The PDK used here is ASAP7 with modified .lib files: the timing, capacitance and power values were changed, while the .lef, .gds and wire RC files are unchanged. All results below are for the modified .lib, and differ from what the original PDK gives.

**src/rtl/freq_divider_22khz.sv**
```systemverilog
// Fractional (accumulator) clock divider: toggles clk_22KHz 2*OUT_HZ times per CLK_HZ input
// cycles, so the long-term output frequency is exactly OUT_HZ with at most one cycle of jitter.
module freq_divider_22khz #(
  parameter int CLK_HZ = 27_000_000,
  parameter int OUT_HZ = 22_050
) (
  input  logic clk_27MHz,
  input  logic reset,
  output logic clk_22KHz
);

  // Wide enough for the largest pre-subtraction sum: (CLK_HZ - 1) + 2*OUT_HZ.
  localparam int ACC_W = $clog2(CLK_HZ + 2 * OUT_HZ);
  localparam logic [ACC_W-1:0] STEP  = ACC_W'(2 * OUT_HZ);
  localparam logic [ACC_W-1:0] LIMIT = ACC_W'(CLK_HZ);

  if (OUT_HZ <= 0 || 2 * OUT_HZ > CLK_HZ) begin : g_bad_params
    $error("freq_divider_22khz: need 0 < 2*OUT_HZ <= CLK_HZ (CLK_HZ=%0d OUT_HZ=%0d)",
           CLK_HZ, OUT_HZ);
  end

  logic [ACC_W-1:0] acc;
  logic [ACC_W-1:0] sum;

  // acc stays below CLK_HZ, so this add never wraps at ACC_W bits.
  assign sum = acc + STEP;

  always_ff @(posedge clk_27MHz or posedge reset) begin
    if (reset) begin
      acc       <= '0;
      clk_22KHz <= 1'b0;
    end else if (sum >= LIMIT) begin
      acc       <= sum - LIMIT;
      clk_22KHz <= ~clk_22KHz;
    end else begin
      acc       <= sum;
    end
  end

endmodule

```
**config.mk**
```make
export PLATFORM = asap7
export DESIGN_NAME = freq_divider_22khz
export DESIGN_NICKNAME = d
export VERILOG_FILES = /design/src/rtl/freq_divider_22khz.sv
export SDC_FILE = /design/constraint.sdc
export NUM_CORES = 1
export LEC_CHECK = 0
export ABC_CLOCK_PERIOD_IN_PS = 674
export BUFFER_PORTS_ARGS = -buffer_cell BUFx2_ASAP7_75t_R
export CAP_MARGIN = 40
export CORE_ASPECT_RATIO = 1.5
export CORE_MARGIN = 0.75
export CORE_UTILIZATION = 45
export CORNER = WC
export DETAILED_ROUTE_END_ITERATION = 7
export PLACE_DENSITY_LB_ADDON = 0.3
export SKIP_LAST_GASP = 1
export SLEW_MARGIN = 10
export SYNTH_ARGS = -nofsm -noshare
export SYNTH_HDL_FRONTEND = slang
export SYNTH_SLANG_ARGS = --single-unit
export WC_NLDM_LIB_FILES = /design/modified/asap7sc7p5t_AO_RVT_SS_nldm_211120.lib /design/modified/asap7sc7p5t_INVBUF_RVT_SS_nldm_220122.lib /design/modified/asap7sc7p5t_OA_RVT_SS_nldm_211120.lib /design/modified/asap7sc7p5t_SIMPLE_RVT_SS_nldm_211120.lib /design/modified/asap7sc7p5t_SEQ_RVT_SS_nldm_220123.lib
```
**constraint.sdc**
```tcl
# times in ps, capacitances in fF
create_clock -name clk_27MHz -period 674 [get_ports clk_27MHz]
set_input_delay 101.1 -clock clk_27MHz [delete_from_list [all_inputs] [get_ports clk_27MHz]]
set_output_delay 101.1 -clock clk_27MHz [all_outputs]
set_load 1 [all_outputs]
```
**asap7_excerpts/config.mk**
```make
# Excerpt of asap7/config.mk
# The design's config.mk overrides what is set with ?=.
export DONT_USE_CELLS          = *x1p*_ASAP7* *xp*_ASAP7*
export DONT_USE_CELLS          += SDF* ICG*
export IO_PLACER_H             ?= M4
export IO_PLACER_V             ?= M5
export PLACE_DENSITY ?= 0.60
export MIN_ROUTING_LAYER       ?= M2
export MIN_CLK_ROUTING_LAYER   ?= M4
export MAX_ROUTING_LAYER       ?= M7
```
**asap7_excerpts/tech.lef**
```lef
# Excerpt of asap7/lef/asap7_tech_1x_201209.lef
LAYER M1
  TYPE ROUTING ;
  DIRECTION VERTICAL ;
  PITCH 0.036 ;
  WIDTH 0.018 ;
END M1
LAYER M2
  TYPE ROUTING ;
  DIRECTION HORIZONTAL ;
  WIDTH 0.018 ;
  PITCH 0.045 0.036 ;
END M2
LAYER M3
  TYPE ROUTING ;
  DIRECTION VERTICAL ;
  PITCH 0.036 ;
  WIDTH 0.018 ;
END M3
LAYER M4
  TYPE ROUTING ;
  DIRECTION HORIZONTAL ;
  PITCH 0.048 ;
  WIDTH 0.024 ;
END M4
LAYER M5
  TYPE ROUTING ;
  DIRECTION VERTICAL ;
  PITCH 0.048 ;
  WIDTH 0.024 ;
END M5
LAYER M6
  TYPE ROUTING ;
  DIRECTION HORIZONTAL ;
  PITCH 0.064 ;
  WIDTH 0.032 ;
END M6
LAYER M7
  TYPE ROUTING ;
  DIRECTION VERTICAL ;
  PITCH 0.064 ;
  WIDTH 0.032 ;
  TYPE ROUTING ;
  DIRECTION VERTICAL ;
END M7
# Excerpt of asap7/lef/asap7sc7p5t_28_R_1x_220121a.lef
SITE asap7sc7p5t
  CLASS CORE ;
  SIZE 0.054 BY 0.270 ;
END asap7sc7p5t
```
**asap7_excerpts/setRC.tcl**
```tcl
# Excerpt of asap7/setRC.tcl
# kohm/um and fF/um, for estimates until the routed wires are extracted.
set_layer_rc -layer M2 -resistance 4.62311E-02 -capacitance 1.84542E-01
set_layer_rc -layer M3 -resistance 3.63251E-02 -capacitance 1.53955E-01
set_layer_rc -layer M4 -resistance 2.03083E-02 -capacitance 1.89434E-01
set_layer_rc -layer M5 -resistance 1.93005E-02 -capacitance 1.71593E-01
set_layer_rc -layer M6 -resistance 1.18619E-02 -capacitance 1.76146E-01
set_layer_rc -layer M7 -resistance 1.25311E-02 -capacitance 1.47030E-01
set_wire_rc -signal -resistance 3.23151E-02 -capacitance 1.73323E-01
set_wire_rc -clock -resistance 5.13971E-02 -capacitance 1.44549E-01
```
**asap7_excerpts/modified/cells.lib**
```liberty
/* modified .lib: these are not the original PDK's values */
/* Excerpt of the modified library that the flow read. It holds, for a selection of cell families,
   the type with the most total area after synthesis of the first run. It also covers part of the
   worst setup path after synthesis of the first run. Delay tables are given for some arcs of that
   path, cut to the rows and columns near its slews and loads. Of an arc's conditions, only those
   that set its delay on the path are kept. The other tables are samples, cut to their first index
   points. Units and nominal conditions, the same in each file, are given once. Everything else is
   left out. */
/* /design/modified/asap7sc7p5t_AO_RVT_SS_nldm_211120.lib (modified) */
library (asap7sc7p5t_AO_RVT_SS_nldm_211120) {
  delay_model : table_lookup;
  capacitive_load_unit (1,ff);
  leakage_power_unit : "1pW";
  time_unit : "1ps";
  voltage_unit : "1V";
  nom_voltage : 0.63;
  lu_table_template (delay_template_7x7_x1) {
    variable_1 : input_net_transition;
    variable_2 : total_output_net_capacitance;
  }
  power_lut_template (power_template_7x7_x1) {
    variable_1 : input_transition_time;
    variable_2 : total_output_net_capacitance;
  }
  cell (AO21x1_ASAP7_75t_R) {
    area : 0.08748;
    leakage_power () {
      value : 1467.92;
    }
    pin (Y) {
      direction : output;
      function : "(A1 * A2) + (B)";
      internal_power () {
        related_pin : "B";
        when : "(!A1 * !A2)";
        rise_power (power_template_7x7_x1) {
          index_1 ("5, 10, 20");
          index_2 ("0.72, 1.44");
          values ( \
            "0.0743107, 0.0767484", \
            "0.0721581, 0.0746902", \
            "0.0682005, 0.0704408" \
          );
        }
      }
    }
    pin (A1) {
      direction : input;
      capacitance : 0.442475;
      rise_capacitance : 0.442475;
      fall_capacitance : 0.436072;
    }
    pin (A2) {
      direction : input;
      capacitance : 0.454297;
      rise_capacitance : 0.454092;
      fall_capacitance : 0.454297;
    }
    pin (B) {
      direction : input;
      capacitance : 0.455061;
      rise_capacitance : 0.451793;
      fall_capacitance : 0.455061;
    }
  }
  cell (AO32x1_ASAP7_75t_R) {
    area : 0.11664;
    pin (Y) {
      direction : output;
      function : "(A1 * A2 * A3) + (B1 * B2)";
      timing () {
        related_pin : "A2";
        timing_sense : positive_unate;
        timing_type : combinational;
        when : "(A1 * A3 * B1 * !B2)";
        cell_rise (delay_template_7x7_x1) {
          index_1 ("40, 80, 160");
          index_2 ("0.72, 1.44, 2.88, 5.76");
          values ( \
            "23.2389, 26.5551, 32.3158, 42.9742", \
            "27.683, 31.0663, 36.9248, 47.6538", \
            "33.9816, 37.5222, 43.4554, 54.2916" \
          );
        }
      }
    }
    pin (A1) {
      direction : input;
      capacitance : 0.401601;
      rise_capacitance : 0.399131;
      fall_capacitance : 0.401601;
    }
    pin (A2) {
      direction : input;
      capacitance : 0.329254;
      rise_capacitance : 0.329254;
      fall_capacitance : 0.326948;
    }
    pin (A3) {
      direction : input;
      capacitance : 0.370792;
      rise_capacitance : 0.370792;
      fall_capacitance : 0.367507;
    }
    pin (B1) {
      direction : input;
      capacitance : 0.357237;
      rise_capacitance : 0.357237;
      fall_capacitance : 0.357035;
    }
    pin (B2) {
      direction : input;
      capacitance : 0.320861;
      rise_capacitance : 0.320861;
      fall_capacitance : 0.317257;
    }
  }
}
/* /design/modified/asap7sc7p5t_INVBUF_RVT_SS_nldm_220122.lib (modified) */
library (asap7sc7p5t_INVBUF_RVT_SS_nldm_211120) {
  lu_table_template (delay_template_7x7_x1) {
    variable_1 : input_net_transition;
    variable_2 : total_output_net_capacitance;
  }
  cell (BUFx6f_ASAP7_75t_R) {
    area : 0.1458;
    leakage_power () {
      value : 8090.53;
    }
    pin (Y) {
      direction : output;
      function : "A";
      timing () {
        related_pin : "A";
        timing_sense : positive_unate;
        timing_type : combinational;
        cell_rise (delay_template_7x7_x1) {
          index_1 ("5, 10, 20");
          index_2 ("2.88, 5.76");
          values ( \
            "10.4721, 12.4039", \
            "11.4421, 13.4067", \
            "13.3061, 15.2217" \
          );
        }
      }
    }
    pin (A) {
      direction : input;
      capacitance : 1.07447;
      rise_capacitance : 1.07447;
      fall_capacitance : 1.0733;
    }
  }
  cell (INVx1_ASAP7_75t_R) {
    area : 0.04374;
    leakage_power () {
      value : 1039.52;
    }
    pin (Y) {
      direction : output;
      function : "!A";
      timing () {
        related_pin : "A";
        timing_sense : negative_unate;
        timing_type : combinational;
        cell_rise (delay_template_7x7_x1) {
          index_1 ("20, 40, 80");
          index_2 ("1.44, 2.88, 5.76");
          values ( \
            "17.0245, 24.9183, 40.5479", \
            "22.8023, 31.3699, 47.0448", \
            "30.6013, 42.4354, 59.9577" \
          );
        }
      }
    }
    pin (A) {
      direction : input;
      capacitance : 0.694519;
      rise_capacitance : 0.694519;
      fall_capacitance : 0.693734;
    }
  }
}
/* /design/modified/asap7sc7p5t_OA_RVT_SS_nldm_211120.lib (modified) */
library (asap7sc7p5t_OA_RVT_SS_nldm_211120) {
  lu_table_template (delay_template_7x7_x1) {
    variable_1 : input_net_transition;
    variable_2 : total_output_net_capacitance;
  }
  cell (OA211x2_ASAP7_75t_R) {
    area : 0.11664;
    leakage_power () {
      value : 1795.78;
    }
    pin (Y) {
      direction : output;
      function : "(A1 * B * C) + (A2 * B * C)";
    }
    pin (A1) {
      direction : input;
      capacitance : 0.352964;
      rise_capacitance : 0.351042;
      fall_capacitance : 0.352964;
    }
    pin (A2) {
      direction : input;
      capacitance : 0.375494;
      rise_capacitance : 0.375494;
      fall_capacitance : 0.375143;
    }
    pin (B) {
      direction : input;
      capacitance : 0.284655;
      rise_capacitance : 0.284655;
      fall_capacitance : 0.280749;
    }
    pin (C) {
      direction : input;
      capacitance : 0.292622;
      rise_capacitance : 0.292622;
      fall_capacitance : 0.28725;
    }
  }
  cell (OAI21x1_ASAP7_75t_R) {
    area : 0.11664;
    pin (Y) {
      direction : output;
      function : "(!A1 * !A2) + (!B)";
      timing () {
        related_pin : "A2";
        timing_sense : negative_unate;
        timing_type : combinational;
        cell_rise (delay_template_7x7_x1) {
          index_1 ("20, 40, 80");
          index_2 ("5.76, 11.52");
          values ( \
            "31.6736, 54.3013", \
            "34.8091, 57.4511", \
            "41.1277, 63.8023" \
          );
        }
      }
    }
    pin (A1) {
      direction : input;
      capacitance : 0.802027;
      rise_capacitance : 0.802027;
      fall_capacitance : 0.794414;
    }
    pin (A2) {
      direction : input;
      capacitance : 0.682006;
      rise_capacitance : 0.682006;
      fall_capacitance : 0.680549;
    }
    pin (B) {
      direction : input;
      capacitance : 0.910697;
      rise_capacitance : 0.909979;
      fall_capacitance : 0.910697;
    }
  }
}
/* /design/modified/asap7sc7p5t_SIMPLE_RVT_SS_nldm_211120.lib (modified) */
library (asap7sc7p5t_SIMPLE_RVT_SS_nldm_211120) {
  lu_table_template (delay_template_7x7_x1) {
    variable_1 : input_net_transition;
    variable_2 : total_output_net_capacitance;
  }
  power_lut_template (power_template_7x7_x1) {
    variable_1 : input_transition_time;
    variable_2 : total_output_net_capacitance;
  }
  cell (AND2x2_ASAP7_75t_R) {
    area : 0.08748;
    leakage_power () {
      value : 3568.37;
    }
    pin (Y) {
      direction : output;
      function : "(A * B)";
    }
    pin (A) {
      direction : input;
      capacitance : 0.478821;
      rise_capacitance : 0.478821;
      fall_capacitance : 0.467755;
    }
    pin (B) {
      direction : input;
      capacitance : 0.524715;
      rise_capacitance : 0.52418;
      fall_capacitance : 0.524715;
    }
  }
  cell (AND5x1_ASAP7_75t_R) {
    area : 0.11664;
    pin (Y) {
      direction : output;
      function : "(A * B * C * D * E)";
      timing () {
        related_pin : "C";
        timing_sense : positive_unate;
        timing_type : combinational;
        cell_rise (delay_template_7x7_x1) {
          index_1 ("20, 40");
          index_2 ("5.76, 11.52, 23.04");
          values ( \
            "84.5059, 118.878, 186.147", \
            "88.0736, 122.441, 189.707" \
          );
        }
      }
    }
    pin (A) {
      direction : input;
      capacitance : 0.514696;
      rise_capacitance : 0.512826;
      fall_capacitance : 0.514696;
    }
    pin (B) {
      direction : input;
      capacitance : 0.463402;
      rise_capacitance : 0.463402;
      fall_capacitance : 0.453281;
    }
    pin (C) {
      direction : input;
      capacitance : 0.461985;
      rise_capacitance : 0.461985;
      fall_capacitance : 0.450058;
    }
    pin (D) {
      direction : input;
      capacitance : 0.461677;
      rise_capacitance : 0.461677;
      fall_capacitance : 0.450413;
    }
    pin (E) {
      direction : input;
      capacitance : 0.502359;
      rise_capacitance : 0.502359;
      fall_capacitance : 0.48864;
    }
  }
  cell (NAND2x2_ASAP7_75t_R) {
    area : 0.1458;
    leakage_power () {
      value : 2651.73;
    }
    pin (Y) {
      direction : output;
      function : "(!A) + (!B)";
      timing () {
        related_pin : "A";
        timing_sense : negative_unate;
        timing_type : combinational;
        cell_rise (delay_template_7x7_x1) {
          index_1 ("5, 10");
          index_2 ("1.44, 2.88");
          values ( \
            "11.5337, 15.2004", \
            "12.763, 16.4862" \
          );
        }
      }
    }
    pin (A) {
      direction : input;
      capacitance : 2.04199;
      rise_capacitance : 2.04199;
      fall_capacitance : 1.97258;
    }
    pin (B) {
      direction : input;
      capacitance : 2.17848;
      rise_capacitance : 2.17848;
      fall_capacitance : 2.17585;
    }
  }
  cell (NOR2x1_ASAP7_75t_R) {
    area : 0.08748;
    leakage_power () {
      value : 1366.06;
    }
    pin (Y) {
      direction : output;
      function : "(!A * !B)";
      timing () {
        related_pin : "A";
        timing_sense : negative_unate;
        timing_type : combinational;
        cell_rise (delay_template_7x7_x1) {
          index_1 ("5, 10, 20");
          index_2 ("0.72, 1.44, 2.88");
          values ( \
            "7.66959, 10.2271, 15.2864", \
            "8.56724, 11.1438, 16.2238", \
            "10.1212, 12.717, 17.828" \
          );
        }
      }
    }
    pin (A) {
      direction : input;
      capacitance : 1.08124;
      rise_capacitance : 1.05006;
      fall_capacitance : 1.08124;
    }
    pin (B) {
      direction : input;
      capacitance : 1.099;
      rise_capacitance : 1.099;
      fall_capacitance : 1.09702;
    }
  }
  cell (OR3x1_ASAP7_75t_R) {
    area : 0.08748;
    leakage_power () {
      value : 1177.71;
    }
    pin (Y) {
      direction : output;
      function : "(A) + (B) + (C)";
    }
    pin (A) {
      direction : input;
      capacitance : 0.505245;
      rise_capacitance : 0.505245;
      fall_capacitance : 0.504564;
    }
    pin (B) {
      direction : input;
      capacitance : 0.470031;
      rise_capacitance : 0.463964;
      fall_capacitance : 0.470031;
    }
    pin (C) {
      direction : input;
      capacitance : 0.47051;
      rise_capacitance : 0.462291;
      fall_capacitance : 0.47051;
    }
  }
  cell (OR4x2_ASAP7_75t_R) {
    area : 0.11664;
    pin (Y) {
      direction : output;
      function : "(A) + (B) + (C) + (D)";
      timing () {
        related_pin : "D";
        timing_sense : positive_unate;
        timing_type : combinational;
        cell_fall (delay_template_7x7_x1) {
          index_1 ("5, 10, 20");
          index_2 ("1.44, 2.88");
          values ( \
            "55.7155, 61.502", \
            "56.583, 62.3822", \
            "58.047, 63.8409" \
          );
        }
      }
    }
    pin (A) {
      direction : input;
      capacitance : 0.508213;
      rise_capacitance : 0.508213;
      fall_capacitance : 0.505576;
    }
    pin (B) {
      direction : input;
      capacitance : 0.467147;
      rise_capacitance : 0.461844;
      fall_capacitance : 0.467147;
    }
    pin (C) {
      direction : input;
      capacitance : 0.464964;
      rise_capacitance : 0.458711;
      fall_capacitance : 0.464964;
    }
    pin (D) {
      direction : input;
      capacitance : 0.481422;
      rise_capacitance : 0.472825;
      fall_capacitance : 0.481422;
    }
  }
  cell (TIEHIx1_ASAP7_75t_R) {
    area : 0.04374;
    leakage_power () {
      value : 1.04952;
    }
    pin (H) {
      direction : output;
      function : "1";
    }
  }
  cell (XNOR2x1_ASAP7_75t_R) {
    area : 0.17496;
    pin (Y) {
      direction : output;
      function : "(A * B) + (!A * !B)";
      timing () {
        related_pin : "B";
        timing_sense : positive_unate;
        timing_type : combinational;
        when : "A";
        cell_rise (delay_template_7x7_x1) {
          index_1 ("10, 20, 40");
          index_2 ("0.72, 1.44");
          values ( \
            "17.213, 19.1281", \
            "18.7038, 20.6179", \
            "21.5445, 23.4378" \
          );
        }
      }
    }
    pin (A) {
      direction : input;
      capacitance : 1.19807;
      rise_capacitance : 1.18779;
      fall_capacitance : 1.19807;
    }
    pin (B) {
      direction : input;
      capacitance : 1.20565;
      rise_capacitance : 1.2007;
      fall_capacitance : 1.20565;
    }
  }
  cell (XNOR2x2_ASAP7_75t_R) {
    area : 0.16038;
    leakage_power () {
      value : 3345.56;
    }
    pin (Y) {
      direction : output;
      function : "(A * B) + (!A * !B)";
      internal_power () {
        related_pin : "B";
        when : "!A";
        rise_power (power_template_7x7_x1) {
          index_1 ("5, 10");
          index_2 ("1.44, 2.88, 5.76");
          values ( \
            "0.444064, 0.4504, 0.456533", \
            "0.440001, 0.446203, 0.452359" \
          );
        }
      }
    }
    pin (A) {
      direction : input;
      capacitance : 0.775884;
      rise_capacitance : 0.775184;
      fall_capacitance : 0.775884;
    }
    pin (B) {
      direction : input;
      capacitance : 0.73856;
      rise_capacitance : 0.73856;
      fall_capacitance : 0.665337;
    }
  }
}
/* /design/modified/asap7sc7p5t_SEQ_RVT_SS_nldm_220123.lib (modified) */
library (asap7sc7p5t_SEQ_RVT_SS_nldm_220123) {
  lu_table_template (delay_template_7x7) {
    variable_1 : input_net_transition;
    variable_2 : total_output_net_capacitance;
  }
  power_lut_template (passive_power_template_7x1) {
    variable_1 : input_transition_time;
  }
  cell (DFFASRHQNx1_ASAP7_75t_R) {
    area : 0.37908;
    leakage_power () {
      value : 5646.19;
    }
    pin (QN) {
      direction : output;
      function : "IQN";
      timing () {
        related_pin : "CLK";
        timing_sense : non_unate;
        timing_type : rising_edge;
        cell_fall (delay_template_7x7) {
          index_1 ("5, 10");
          index_2 ("2.88, 5.76, 11.52");
          values ( \
            "92.4657, 110.755, 139.828", \
            "94.1175, 112.395, 141.499" \
          );
        }
      }
    }
    pin (CLK) {
      direction : input;
      capacitance : 0.360205;
      rise_capacitance : 0.360205;
      fall_capacitance : 0.359719;
      internal_power () {
        when : "(!D * !RESETN * !SETN * !QN)";
        rise_power (passive_power_template_7x1) {
          index_1 ("5, 10, 20");
          values ( \
            "0.180428, 0.179092, 0.176975" \
          );
        }
      }
    }
    pin (D) {
      direction : input;
      capacitance : 0.438083;
      rise_capacitance : 0.438083;
      fall_capacitance : 0.433005;
    }
    pin (RESETN) {
      direction : input;
      capacitance : 0.584341;
      rise_capacitance : 0.584341;
      fall_capacitance : 0.581885;
    }
    pin (SETN) {
      direction : input;
      capacitance : 0.85192;
      rise_capacitance : 0.85192;
      fall_capacitance : 0.851497;
    }
    ff (IQN,IQNN) {
      clear : "!SETN";
      clocked_on : "CLK";
      next_state : "!D";
      preset : "!RESETN";
    }
  }
}
```
(results with the modified .lib)
Cells and area after synthesis of the first run, for the excerpt's cell types
{"cell": "DFFASRHQNx1", "count": 24, "area_um2": 9.098}
{"cell": "XNOR2x2", "count": 15, "area_um2": 2.406}
{"cell": "XNOR2x1", "count": 6, "area_um2": 1.050}
{"cell": "AO21x1", "count": 11, "area_um2": 0.962}
{"cell": "AND2x2", "count": 10, "area_um2": 0.875}
{"cell": "OA211x2", "count": 5, "area_um2": 0.583}
{"cell": "OR3x1", "count": 6, "area_um2": 0.525}
{"cell": "INVx1", "count": 11, "area_um2": 0.481}
{"cell": "NOR2x1", "count": 5, "area_um2": 0.437}
{"cell": "AO32x1", "count": 3, "area_um2": 0.350}
{"cell": "OAI21x1", "count": 3, "area_um2": 0.350}
{"cell": "NAND2x2", "count": 2, "area_um2": 0.292}
{"cell": "AND5x1", "count": 2, "area_um2": 0.233}
{"cell": "OR4x2", "count": 2, "area_um2": 0.233}
{"cell": "BUFx6f", "count": 1, "area_um2": 0.146}
{"cell": "TIEHIx1", "count": 1, "area_um2": 0.044}
{"cell": "other types (20)", "count": 47, "area_um2": 5.978}
{"cell": "total", "count": 154, "area_um2": 24.042}

Worst setup path after synthesis of the first run, arc by arc
No wires, ideal clock.
{"block": "synth_launch", "path_kind": "register to register", "launch_clock_arrival_ps": 0.0}
{"cell": "DFFASRHQNx1", "arc": "CLK to QN", "edges": "rise to fall", "input_slew_ps": 0.0, "output_load_fF": 3.85, "cell_delay_ps": 97.0, "out_arrival_ps": 97.0}
{"cell": "INVx1", "arc": "A to Y", "edges": "fall to rise", "input_slew_ps": 61.5, "output_load_fF": 1.96, "cell_delay_ps": 30.8, "out_arrival_ps": 127.7}
{"cell": "AND5x1", "arc": "C to Y", "edges": "rise to rise", "input_slew_ps": 37.4, "output_load_fF": 2.73, "cell_delay_ps": 69.5, "out_arrival_ps": 197.3}
{"cell": "AO32x1", "arc": "A2 to Y", "edges": "rise to rise", "input_slew_ps": 48.7, "output_load_fF": 1.51, "cell_delay_ps": 27.8, "out_arrival_ps": 225.1}
{"cell": "XOR2x2", "arc": "B to Y", "edges": "rise to fall", "input_slew_ps": 17.9, "output_load_fF": 1.39, "cell_delay_ps": 25.1, "out_arrival_ps": 250.2}
{"cell": "OR4x2", "arc": "D to Y", "edges": "fall to fall", "input_slew_ps": 11.3, "output_load_fF": 2.31, "cell_delay_ps": 60.3, "out_arrival_ps": 310.5}
{"cell": "OAI21x1", "arc": "A2 to Y", "edges": "fall to rise", "input_slew_ps": 26.0, "output_load_fF": 7.47, "cell_delay_ps": 39.3, "out_arrival_ps": 349.8}
{"cell": "OA21x2", "arc": "B to Y", "edges": "rise to rise", "input_slew_ps": 71.7, "output_load_fF": 1.96, "cell_delay_ps": 30.3, "out_arrival_ps": 380.1}
{"cell": "XNOR2x1", "arc": "B to Y", "edges": "rise to rise", "input_slew_ps": 14.9, "output_load_fF": 0.44, "cell_delay_ps": 17.2, "out_arrival_ps": 397.3}
{"block": "synth_capture", "arrival_ps": 397.3, "t_required_ps": 643.4, "path_slack_ps": 246.1}

(results with the modified .lib)
==> results of run 1 <==
## layer usage
metal | global-route usage | share of wire | routed length, um | up-vias
M5 | 0.01876 | 0.017 | 7 | 0
M4 | 0.007870 | 0.030 | 12 | 7
M2 | 0.1204 | 0.32 | 131 | 860
M7 | 0 | 0 | 0 | -
M6 | 0 | 0 | 0 | 0
M3 | 0.1843 | 0.63 | 254 | 36
M1 | - | - | - | 576
## logic make-up (layout without fill, tap and decap cells)
logic type | Yosys count | count (layout)
buffers and inverters | 12 | 17
and+or+nand+nor | 47 | 47
other | 1 | 24
DFF | 24 | 24
AOI/OAI and AO/OA | 42 | 42
xor gates and xnor gates | 28 | 28
## cells in the final DEF (no fill, tap or decap), drive strengths merged, types with 6 or more instances in the layout
cell | Yosys | routed
AND2 | 11 | 11
TIEHI | 1 | 24
DFFASRHQN | 24 | 24
AO21 | 11 | 11
OR3 | 6 | 6
XNOR2 | 21 | 21
XOR2 | 7 | 7
INV | 11 | 12
## layout make-up
cell class,instances,share of cell area
multi-input cells,117,0.5252
flip-flops and latches,24,0.3348
well taps,64,0.06867
tie cells,24,0.03863
inverters,11,0.01770
clock buffers,3,0.008047
repair buffers,2,0.005365
clock inverters,1,0.001609
## critical path, delay by kind of cell, from the launching register on
family                 cells  cell delay, ps
XOR/XNOR                   2              45
AO/OA/AOI/OAI              3             108
AND/OR/NAND/NOR            2             137
flip-flops                 1             110
buffers and inverters      1              35
## Yosys cell counts (2+ instances only)
master	n	area share
AND2x2	10	0.036
AND3x1	4	0.015
AND5x1	2	0.0097
AO21x1	11	0.040
AO22x1	2	0.011
AO32x1	3	0.015
AOI211x1	2	0.015
AOI21x1	5	0.024
DFFASRHQNx1	24	0.38
INVx1	11	0.020
NAND2x1	3	0.011
NAND2x2	2	0.012
NOR2x1	5	0.018
OA211x2	5	0.024
OA21x2	5	0.021
OAI21x1	3	0.015
OR2x2	4	0.015
OR3x1	6	0.022
OR4x1	3	0.013
OR4x2	2	0.0097
OR5x1	3	0.015
XNOR2x1	6	0.044
XNOR2x2	15	0.10
XOR2x2	6	0.040
## path summary, 6_finish.rpt
| check | startpoint | end | slack (ps) | cells after the start |
|---|---|---|---|---|
| max | acc[14]$_DFF_PP0_ | acc[21]$_DFF_PP0_ | 212 | 8 |
| min | acc[9]$_DFF_PP0_ | acc[9]$_DFF_PP0_ | 76 | 1 |
| max reg2reg | acc[14]$_DFF_PP0_ | acc[21]$_DFF_PP0_ | 212 | 8 |
| min reg2reg | acc[9]$_DFF_PP0_ | acc[9]$_DFF_PP0_ | 76 | 1 |
| max in group asynchronous | reset | acc[14]$_DFF_PP0_ | 518 | 2 |
| min in group asynchronous | reset | acc[21]$_DFF_PP0_ | 116 | 2 |
## state kept, by name, summed over array words and instances (netlist names)
name	count
clk_22KHz	1
acc	23
## power by group through the flow
stage	registers, mW	logic (mW)	clock network [mW]
global placement	0.0192	0.00149	0
CTS	0.0188	0.00150	0.0130
detailed placement	0.0192	0.00150	0
floorplan	0.0192	0.00130	0
global route	0.0188	0.00169	0.0139
finish	0.0188	0.00153	0.0125
## metrics by stage
stage | total power, mW | hold WS, ps | instances
final | 0.03286 | 76.11 | 246
after global routing | 0.03438 | 78.29 | 246
after CTS | 0.03333 | 75.87 | 246
after detailed placement | 0.02073 | 76.55 | 242
after global placement | 0.02072 | 77.37 | 242
after floorplan | 0.02053 | 72.26 | 177
==> metrics.txt, run 1 <==
Setup CP Type=reg2reg; Setup WS pre-CTS=214.7 ps; Area growth, synth to finish=13.04%; global-route total usage across every layer=0.06974; WL/cell=1.650 um; CTS tree=done; ys async rst share=1.000; hold crit path type=reg2reg; Cell Area, Synth=24.04 um^2; Adder-Cell Fraction of Synth Area=0; clock share of power=0.381; Die X-Extent=7.468 um; DR vias/cell=~6.0; Final nets=about 190; Final WS setup=211.8 ps; Primary FF master, synth=DFFASRHQNx1; NetSw=0.009354 mW; Worst-Margin Slew=~220 ps; XOR/XNOR Fraction of Synth Area=0.1910; storage element area=9.098 um^2; n_diodes=0; fin crit share=0.6857; Cell Area, Placed=26.91 um^2; hpwl dp=334.5 um; CP startpoint kind=register; slew margin rel.=0.3020; DR pass1 iterations=3; Remaining Overflow, GRT=0; RSZ-0062 raised after global routing=false; Leak=349.8 nW; DR vias=1,479; H-Tree Level Count=1; cell area after layout=~27 um^2; largest family of logic cells by synthesized area=compound AO/OA/AOI/OAI gates; Clock Sinks=24; CP cell instances=INVx1 > AND5x1 > AO32x1 > XOR2x2 > OR4x2 > OAI21x1 > OA21x2 > XNOR2x1; number of synthesized register bits=24; CORE AREA=51.32 um^2; Fill cells=263; hold violation total from the final report=0; hold_buf cts=0; Setup Skew=3.736 ps; initial drt markers=30; Root Buffer=BUFx2; simple-gate share of the synthesized area=0.1922; share of cells above drive strength 1=0.3132; Max-Cap Viols=0; Peak VDD IR=roughly 0.00052 V; Slew Viols, Final=0; gpl congestion=0.4913; # rows=32; # DRC=0; Clk Latency, worst-skew pair=34 ps; clock-pin transition on the worst setup and hold timing paths=27 ps; final setup violation count=0; largest stage delay on the critical path=110 ps; Initial Utilization=0.4685; P_int=0.02315 mW; area of the multi-input gates=14.27 um^2; vias in the first global route=around 1.5k; largest net degree at the start of global routing=25; Logic pwr share=0.047; die area=78.06 um^2; crit-path max FO=10; CTS Buffer Depth=2; Mapped Cells=154; Port Buffer Count=2; nature of the critical path endpoint=register; CP max-delay cell=DFFASRHQNx1; die height=~10 um; Final Routed Wirelength=406 um; clock buffer count from CTS=3; post-synthesis compound-gate area fraction=0.2104; Reg power frac=0.572; Setup TNS Final=0 ps; Sw Ratio=0.2847; Final min period=~460 ps; I/O pin cnt=3; status=completed; post-layout util=0.5295; first-pass GRT wire length=690 um; Mean Syn Cell Area=0.1561 um^2; sequential fraction of the synthesis area=0.3784; postcts setup bufs=0; Netlist cell types=36; FMAX=between 2 and 2.5 GHz; Yosys warnings=1; arrival time worst endpoint=471 ps; PwrDens=1209 mW/mm^2; Final ANT Viol Nets=0; Worst Path Required=between 600 and 700 ps; Post-CTS Resized=0
(Power assumes the default switching activity.)
==> run 2, diff against run 1 <==
--- a/config.mk
+++ b/config.mk
@@ -5,7 +5,7 @@
 export SDC_FILE = /design/constraint.sdc
 export NUM_CORES = 1
 export LEC_CHECK = 0
-export ABC_CLOCK_PERIOD_IN_PS = 674
+export ABC_CLOCK_PERIOD_IN_PS = 472
 export BUFFER_PORTS_ARGS = -buffer_cell BUFx2_ASAP7_75t_R
 export CAP_MARGIN = 40
 export CORE_ASPECT_RATIO = 1.5
==> constraint.sdc (replaced) <==
# times in ps, capacitances in fF
create_clock -name clk_27MHz -period 472 [get_ports clk_27MHz]
set_input_delay 70.8 -clock clk_27MHz [delete_from_list [all_inputs] [get_ports clk_27MHz]]
set_output_delay 70.8 -clock clk_27MHz [all_outputs]
set_load 1 [all_outputs]
(results with the modified .lib)
==> run 2 against run 1 <==
  * Register-to-register slack got worse by 190 ps
  * Critical path depth unchanged
  * Clock power grew 39%
  * Via count increased by 3.7%
  * Sequential share of layout area down 1.1 points
  * Cell area rose by 3.4%
  * Utilization is 1.8 points higher
  * Count of clock-buffer cells in the layout did not move
  * Power up 41%
  * Setup slack got worse by 190 ps
  * Hold slack worse by 6.7 ps
  * Critical path type unchanged
  * Highest routed layer unchanged
==> metrics.txt, run 2 (synthesis gave the netlist of run 1 again) <==
status=completed; Final ANT Viol Nets=0 (unchanged); PwrDens=1651 mW/mm^2 (+37%); Reg power frac=0.578 (+0.006); cell family with most CP delay=simple AND/OR/NAND/NOR gates; post-layout util=0.5474 (+0.01790); CP startpoint kind=register; Clk Latency, worst-skew pair=33 ps (about the same); Biggest register=acc; hold violation total from the final report=0 (unchanged); die height=10.45 um (unchanged); largest net degree at the start of global routing=25 (unchanged); DR vias/cell=5.988 (-0.40%); clock share of power=0.376 (-0.005); CTS tree=done; clock buffer count from CTS=3 (unchanged); Logic pwr share=0.046 (about the same); n_diodes=0 (unchanged); H-Tree Level Count=1 (unchanged); Port Buffer Count=2 (unchanged); CORE AREA=51.32 um^2 (unchanged); fin crit share=0.9473 (+0.2616); Fill cells=261 (-0.76%); NetSw=0.01317 mW (+41%); Remaining Overflow, GRT=0 (unchanged); crit path to=acc[21]$_DFF_PP0_; largest registers=acc: 23 flops, clk_22KHz: 1 flops; Initial Utilization=0.4685 (unchanged); Clock Sinks=24 (unchanged); gpl congestion=0.4945 (+0.65%); Final Routed Wirelength=418 um (+3.0%); Peak VDD IR=0.0005373 V (+3.2%); largest stage delay on the critical path=102 ps (-8 ps); final setup violation count=0 (unchanged); Worst Path Required=480 ps (-203 ps); DR vias=1,533 (+3.7%); Setup TNS Final=0 ps (unchanged); Slew Viols, Final=0 (unchanged); non-filler cells, final=256 (+4.1%); max FFs per register=23 (unchanged); hpwl dp=337.5 um (+0.90%); Leak=394.5 nW (+13%); Die X-Extent=7.468 um (unchanged); Cell Area, Placed=27.88 um^2 (+3.6%); WL/cell=1.633 um (-1.1%); Root Buffer=BUFx2; hold_buf cts=0 (unchanged); DR pass1 iterations=2 (-1); hold crit path type=reg2reg; total power=0.04638 mW (+41%); reg-to-reg endpoint=acc[21]$_DFF_PP0_; I/O pin cnt=3 (unchanged); nature of the critical path endpoint=register; RSZ-0062 raised after global routing=false; CTS Buffer Depth=2 (unchanged); Critical R2R Launch=acc[3]$_DFF_PP0_; P_int=0.03282 mW (+42%); first-pass GRT wire length=690 um (unchanged); postcts setup bufs=0 (unchanged); CP cell instances=OR5x1 > NAND2x2 > AND5x1 > OA211x2 > AOI21x1 > OAI21x1 > OA21x2 > XNOR2x1; Final nets=196 (+5.9%); Max-Cap Viols=0 (unchanged); Stages on worst setup path=8 (unchanged); Worst-Margin Slew=224.1 ps (+0.7541 ps); worst reg2reg setup slack=25 ps (-187 ps); cell area after layout=28.10 um^2 (+3.4%); initial drt markers=48 (+60%); # rows=32 (unchanged); Sw Ratio=0.2839 (-0.0007515); most frequent cells in the layout=24 x DFFASRHQNx1, 24 x TIEHIx1, 15 x XNOR2x2; worst reg-to-reg path cell count=8 (unchanged); clock-pin transition on the worst setup and hold timing paths=26 ps (about the same); Setup Skew=2.929 ps (-0.8075 ps); CP max-delay cell=DFFASRHQNx1; number of placed cells counting well taps=253 (+4.5%); die area=78.06 um^2 (unchanged); global-route total usage across every layer=0.06958 (-0.0001512); Critical path buffers and inverters=0 (-1); Final min period=447.1 ps (-15.04 ps); source of the critical timing path=acc[3]$_DFF_PP0_; slew margin rel.=0.2997 (-0.002357); crit-path max FO=10 (unchanged); Area growth, synth to finish=16.86%; vias in the first global route=1,519 (+2.2%); share of cells above drive strength 1=0.3542 (+0.04098); # DRC=0 (unchanged); arrival time worst endpoint=455 ps (-16 ps); Setup CP Type=reg2reg; FMAX=2.237 GHz (+3.4%); Post-CTS Resized=0 (unchanged)
## run 2: worst min-delay path by stage
stage,slack (ps),from,to,cells past startpoint
4_1_cts,69,acc[11]$_DFF_PP0_,acc[11]$_DFF_PP0_,2
3_5_place_dp,70,acc[11]$_DFF_PP0_,acc[11]$_DFF_PP0_,2
3_3_place_gp,71,acc[11]$_DFF_PP0_,acc[11]$_DFF_PP0_,2
2_1_floorplan,72,acc[9]$_DFF_PP0_,acc[9]$_DFF_PP0_,1
6_report,69,acc[11]$_DFF_PP0_,acc[11]$_DFF_PP0_,2
5_1_grt,71,acc[11]$_DFF_PP0_,acc[11]$_DFF_PP0_,2
## run 2: final cells by class
class | instances | area [um^2] | area share
Timing Repair Buffer | 13 | 1.108 | 0.03944
Tap cell | 64 | 1.866 | 0.06642
Sequential cell | 24 | 9.098 | 0.3238
Tie cell | 24 | 1.050 | 0.03736
Clock buffer | 3 | 0.2187 | 0.007784
Inverter | 11 | 0.4811 | 0.01713
Multi-Input combinational cell | 117 | 14.27 | 0.5080
## run 2: power groups by stage
stage	registers [mW]	logic [mW]	clock network (mW)
after floorplan	0.0274	0.00174	0
after detailed placement	0.0274	0.00208	0
after global routing	0.0268	0.00235	0.0191
final	0.0268	0.00212	0.0174
after global placement	0.0274	0.00205	0
after CTS	0.0268	0.00207	0.0179
## run 2: layer usage
metal	vias up	share of wire	GRT usage	wire (um)
M1	594	-	-	-
M2	875	0.32	0.1243	135
M3	55	0.63	0.1814	262
M4	9	0.033	0.006821	14
M5	0	0.014	0.01821	6
M6	0	0	0	0
M7	-	0	0	0
## run 2: worst min-delay path, delay by kind of cell, from the launching register on
kind | cells | cell delay, ps
flops | 1 | 70
buf+inv | 1 | 16
xor+xnor | 1 | 7
## run 2: metrics by stage
step,hold WS (ps),setup slack (ps)
final,69.40,24.89
after global routing,71.41,18.89
after CTS,69.50,28.86
after detailed placement,70.32,31.47
after global placement,70.52,40.75
after floorplan,72.26,44.07
==> run 3, diff against run 2 <==
--- a/config.mk
+++ b/config.mk
@@ -5,13 +5,14 @@
 export SDC_FILE = /design/constraint.sdc
 export NUM_CORES = 1
 export LEC_CHECK = 0
-export ABC_CLOCK_PERIOD_IN_PS = 472
+export ABC_CLOCK_PERIOD_IN_PS = 530
 export BUFFER_PORTS_ARGS = -buffer_cell BUFx2_ASAP7_75t_R
 export CAP_MARGIN = 40
 export CORE_ASPECT_RATIO = 1.5
 export CORE_MARGIN = 0.75
 export CORE_UTILIZATION = 45
 export CORNER = WC
+export CTS_CLUSTER_DIAMETER = 10
 export DETAILED_ROUTE_END_ITERATION = 7
 export PLACE_DENSITY_LB_ADDON = 0.3
 export SKIP_LAST_GASP = 1
==> constraint.sdc (replaced) <==
# times in ps, capacitances in fF
create_clock -name clk_27MHz -period 530 [get_ports clk_27MHz]
set_input_delay 79.5 -clock clk_27MHz [delete_from_list [all_inputs] [get_ports clk_27MHz]]
set_output_delay 79.5 -clock clk_27MHz [all_outputs]
set_load 1 [all_outputs]
(results with the modified .lib)
==> run 3 against run 2 <==
  * Register-to-register slack better by 43 ps
  * Power shrank 12%
  * Non-clock buffer count is 11 lower
  * Final cell count is 4.3% lower
  * Flip-flop and latch count is the same
  * Clock power decreased by 14%
  * Combinational power fell by 11%
  * Global-route usage down 0.061 points
  * Via count fell by 6.8%
  * Wire length decreased by 3.3%
  * Largest cell class unchanged
==> metrics.txt, run 3 (synthesis gave the netlist of run 1 again) <==
status=completed; largest stage delay on the critical path=110 ps (+8 ps); final setup violation count=0 (unchanged); Peak VDD IR=0.0004526 V (-16%); FMAX=2.164 GHz (-3.3%); Max-Cap Viols=0 (unchanged); Critical R2R Launch=acc[14]$_DFF_PP0_; Final min period=462.2 ps (+15.09 ps); crit-path max FO=10 (unchanged); # rows=32 (unchanged); vias in the first global route=1,485 (-2.2%); Setup TNS Final=0 ps (unchanged); Final WS setup=67.79 ps (+42.91 ps); Root Buffer=BUFx2; arrival time worst endpoint=470 ps (+15 ps); postcts setup bufs=0 (unchanged); Port Buffer Count=2 (unchanged); DR vias/cell=5.829 (-2.7%); most frequent cells in the layout=24 x DFFASRHQNx1, 24 x TIEHIx1, 15 x XNOR2x2, 11 x INVx1, 11 x AO21x1; max FFs per register=23 (unchanged); clock share of power=0.368 (-0.008); Clock Sinks=24 (unchanged); Slew Viols, Final=0 (unchanged); hold_buf cts=0 (unchanged); nature of the critical path endpoint=register; hold crit path type=reg2reg; clock-pin transition on the worst setup and hold timing paths=26 ps (about the same); Sw Ratio=0.2757 (-0.008274); CORE AREA=51.32 um^2 (unchanged); slew margin rel.=0.3013 (+0.001612); Area growth, synth to finish=12.86%; P_int=0.02922 mW (-11%); Post-CTS Resized=0 (unchanged); CP max-delay cell=DFFASRHQNx1; Final nets=185 (-5.6%); Final Routed Wirelength=404 um (-3.3%); Worst Path Required=538 ps (+58 ps); die height=10.45 um (unchanged); DR vias=1,428 (-6.8%); Setup WS pre-CTS=71.83 ps (+40.35 ps); # DRC=0 (unchanged); hpwl dp=334.5 um (-0.89%); RSZ-0062 raised after global routing=false; Critical path buffers and inverters=1 (+1); die area=78.06 um^2 (unchanged); CTS tree=done; global-route total usage across every layer=0.06898 (-0.0006055); Setup CP Type=reg2reg; n_diodes=0 (unchanged); post-layout util=0.5287 (-0.01875); initial drt markers=22 (-54%); Leak=349.2 nW (-11%); Worst-Margin Slew=223.6 ps (-0.5159 ps); worst hold margin=75.31 ps (+5.908 ps); Remaining Overflow, GRT=0 (unchanged); DR pass1 iterations=3 (+1); clock buffer count from CTS=3 (unchanged); CP startpoint kind=register; I/O pin cnt=3 (unchanged); Setup Skew=3.313 ps (+0.3841 ps); largest registers=acc: 23 flops, clk_22KHz: 1 flops; share of cells above drive strength 1=0.3149 (-0.03925); CTS Buffer Depth=2 (unchanged); CP cell instances=INVx1 > AND5x1 > AO32x1 > XOR2x2 > OR4x2 > OAI21x1 > OA21x2 > XNOR2x1; first-pass GRT wire length=680 um (-1.4%); source of the critical timing path=acc[14]$_DFF_PP0_; cell family with most CP delay=simple AND/OR/NAND/NOR gates; fin crit share=0.8721 (-0.07519); gpl congestion=0.4911 (-0.69%); NetSw=0.01126 mW (-15%); Reg power frac=0.585 (+0.007); largest net degree at the start of global routing=25 (unchanged); WL/cell=1.649 um (+0.99%); Logic pwr share=0.046 (about the same); hold violation total from the final report=0 (unchanged); Biggest register=acc; Clk Latency, worst-skew pair=33 ps (about the same); PwrDens=1505 mW/mm^2 (-8.8%); H-Tree Level Count=1 (unchanged); min-delay src=acc[9]$_DFF_PP0_; Initial Utilization=0.4685 (unchanged); Die X-Extent=7.468 um (unchanged); Final ANT Viol Nets=0 (unchanged)
run 3: cell types whose count changed in the layout (fill, tap and decap cells not counted), sizes merged:
cell / before / now
BUF: 16 / 5
run 3: final cells by class:
class	count	area [um^2]
tap	64	1.866
timing repair buffer	2	0.1458
sequential	24	9.098
tie	24	1.050
inverter	11	0.4811
multi-input combinational	117	14.27
fill	258	24.19
clock buffer	3	0.2187
run 3: power groups by stage:
| stage | Combinational, mW | Clock, mW | Sequential, mW |
|---|---|---|---|
| 6_report | 0.00188 | 0.0150 | 0.0239 |
| 5_1_grt | 0.00209 | 0.0169 | 0.0239 |
| 4_1_cts | 0.00184 | 0.0158 | 0.0239 |
| 3_5_place_dp | 0.00184 | 0 | 0.0244 |
| 3_3_place_gp | 0.00182 | 0 | 0.0244 |
| 2_1_floorplan | 0.00158 | 0 | 0.0244 |
run 3: worst reg2reg max path, stage by stage, from the launching register on:
cell and delay (ps):
DFFASRHQNx1 110, INVx1 35, AND5x1 76, AO32x1 30, XOR2x2 27, OR4x2 62, OAI21x1 45, OA21x2 34
XNOR2x1 18
run 3: worst paths after layout:
| path | endpoint | slack (ps) | cells past startpoint |
|---|---|---|---|
| worst min-delay path | acc[9]$_DFF_PP0_ | 75 | 1 |
| min in group asynchronous | acc[21]$_DFF_PP0_ | 96 | 2 |
| worst min register to register | acc[9]$_DFF_PP0_ | 75 | 1 |
| max in group asynchronous | acc[14]$_DFF_PP0_ | 395 | 2 |
| worst max-delay path | acc[21]$_DFF_PP0_ | 68 | 8 |
| worst max register to register | acc[21]$_DFF_PP0_ | 68 | 8 |
run 3: per-layer routing:
| metal | GRT usage | wire length [um] |
|---|---|---|
| M4 | 0.007870 | 16 |
| M7 | 0 | 0 |
| M6 | 0 | 0 |
| M2 | 0.1160 | 125 |
| M5 | 0.01545 | 5 |
| M3 | 0.1871 | 256 |
run 3: stage by stage:
stage	power (mW)	area [um^2]	std cells
final	0.04083	27.13	245
after floorplan	0.02601	25.05	177
after global placement	0.02626	26.91	242
after CTS	0.04150	27.13	245
after global routing	0.04286	27.13	245
after detailed placement	0.02628	26.91	242
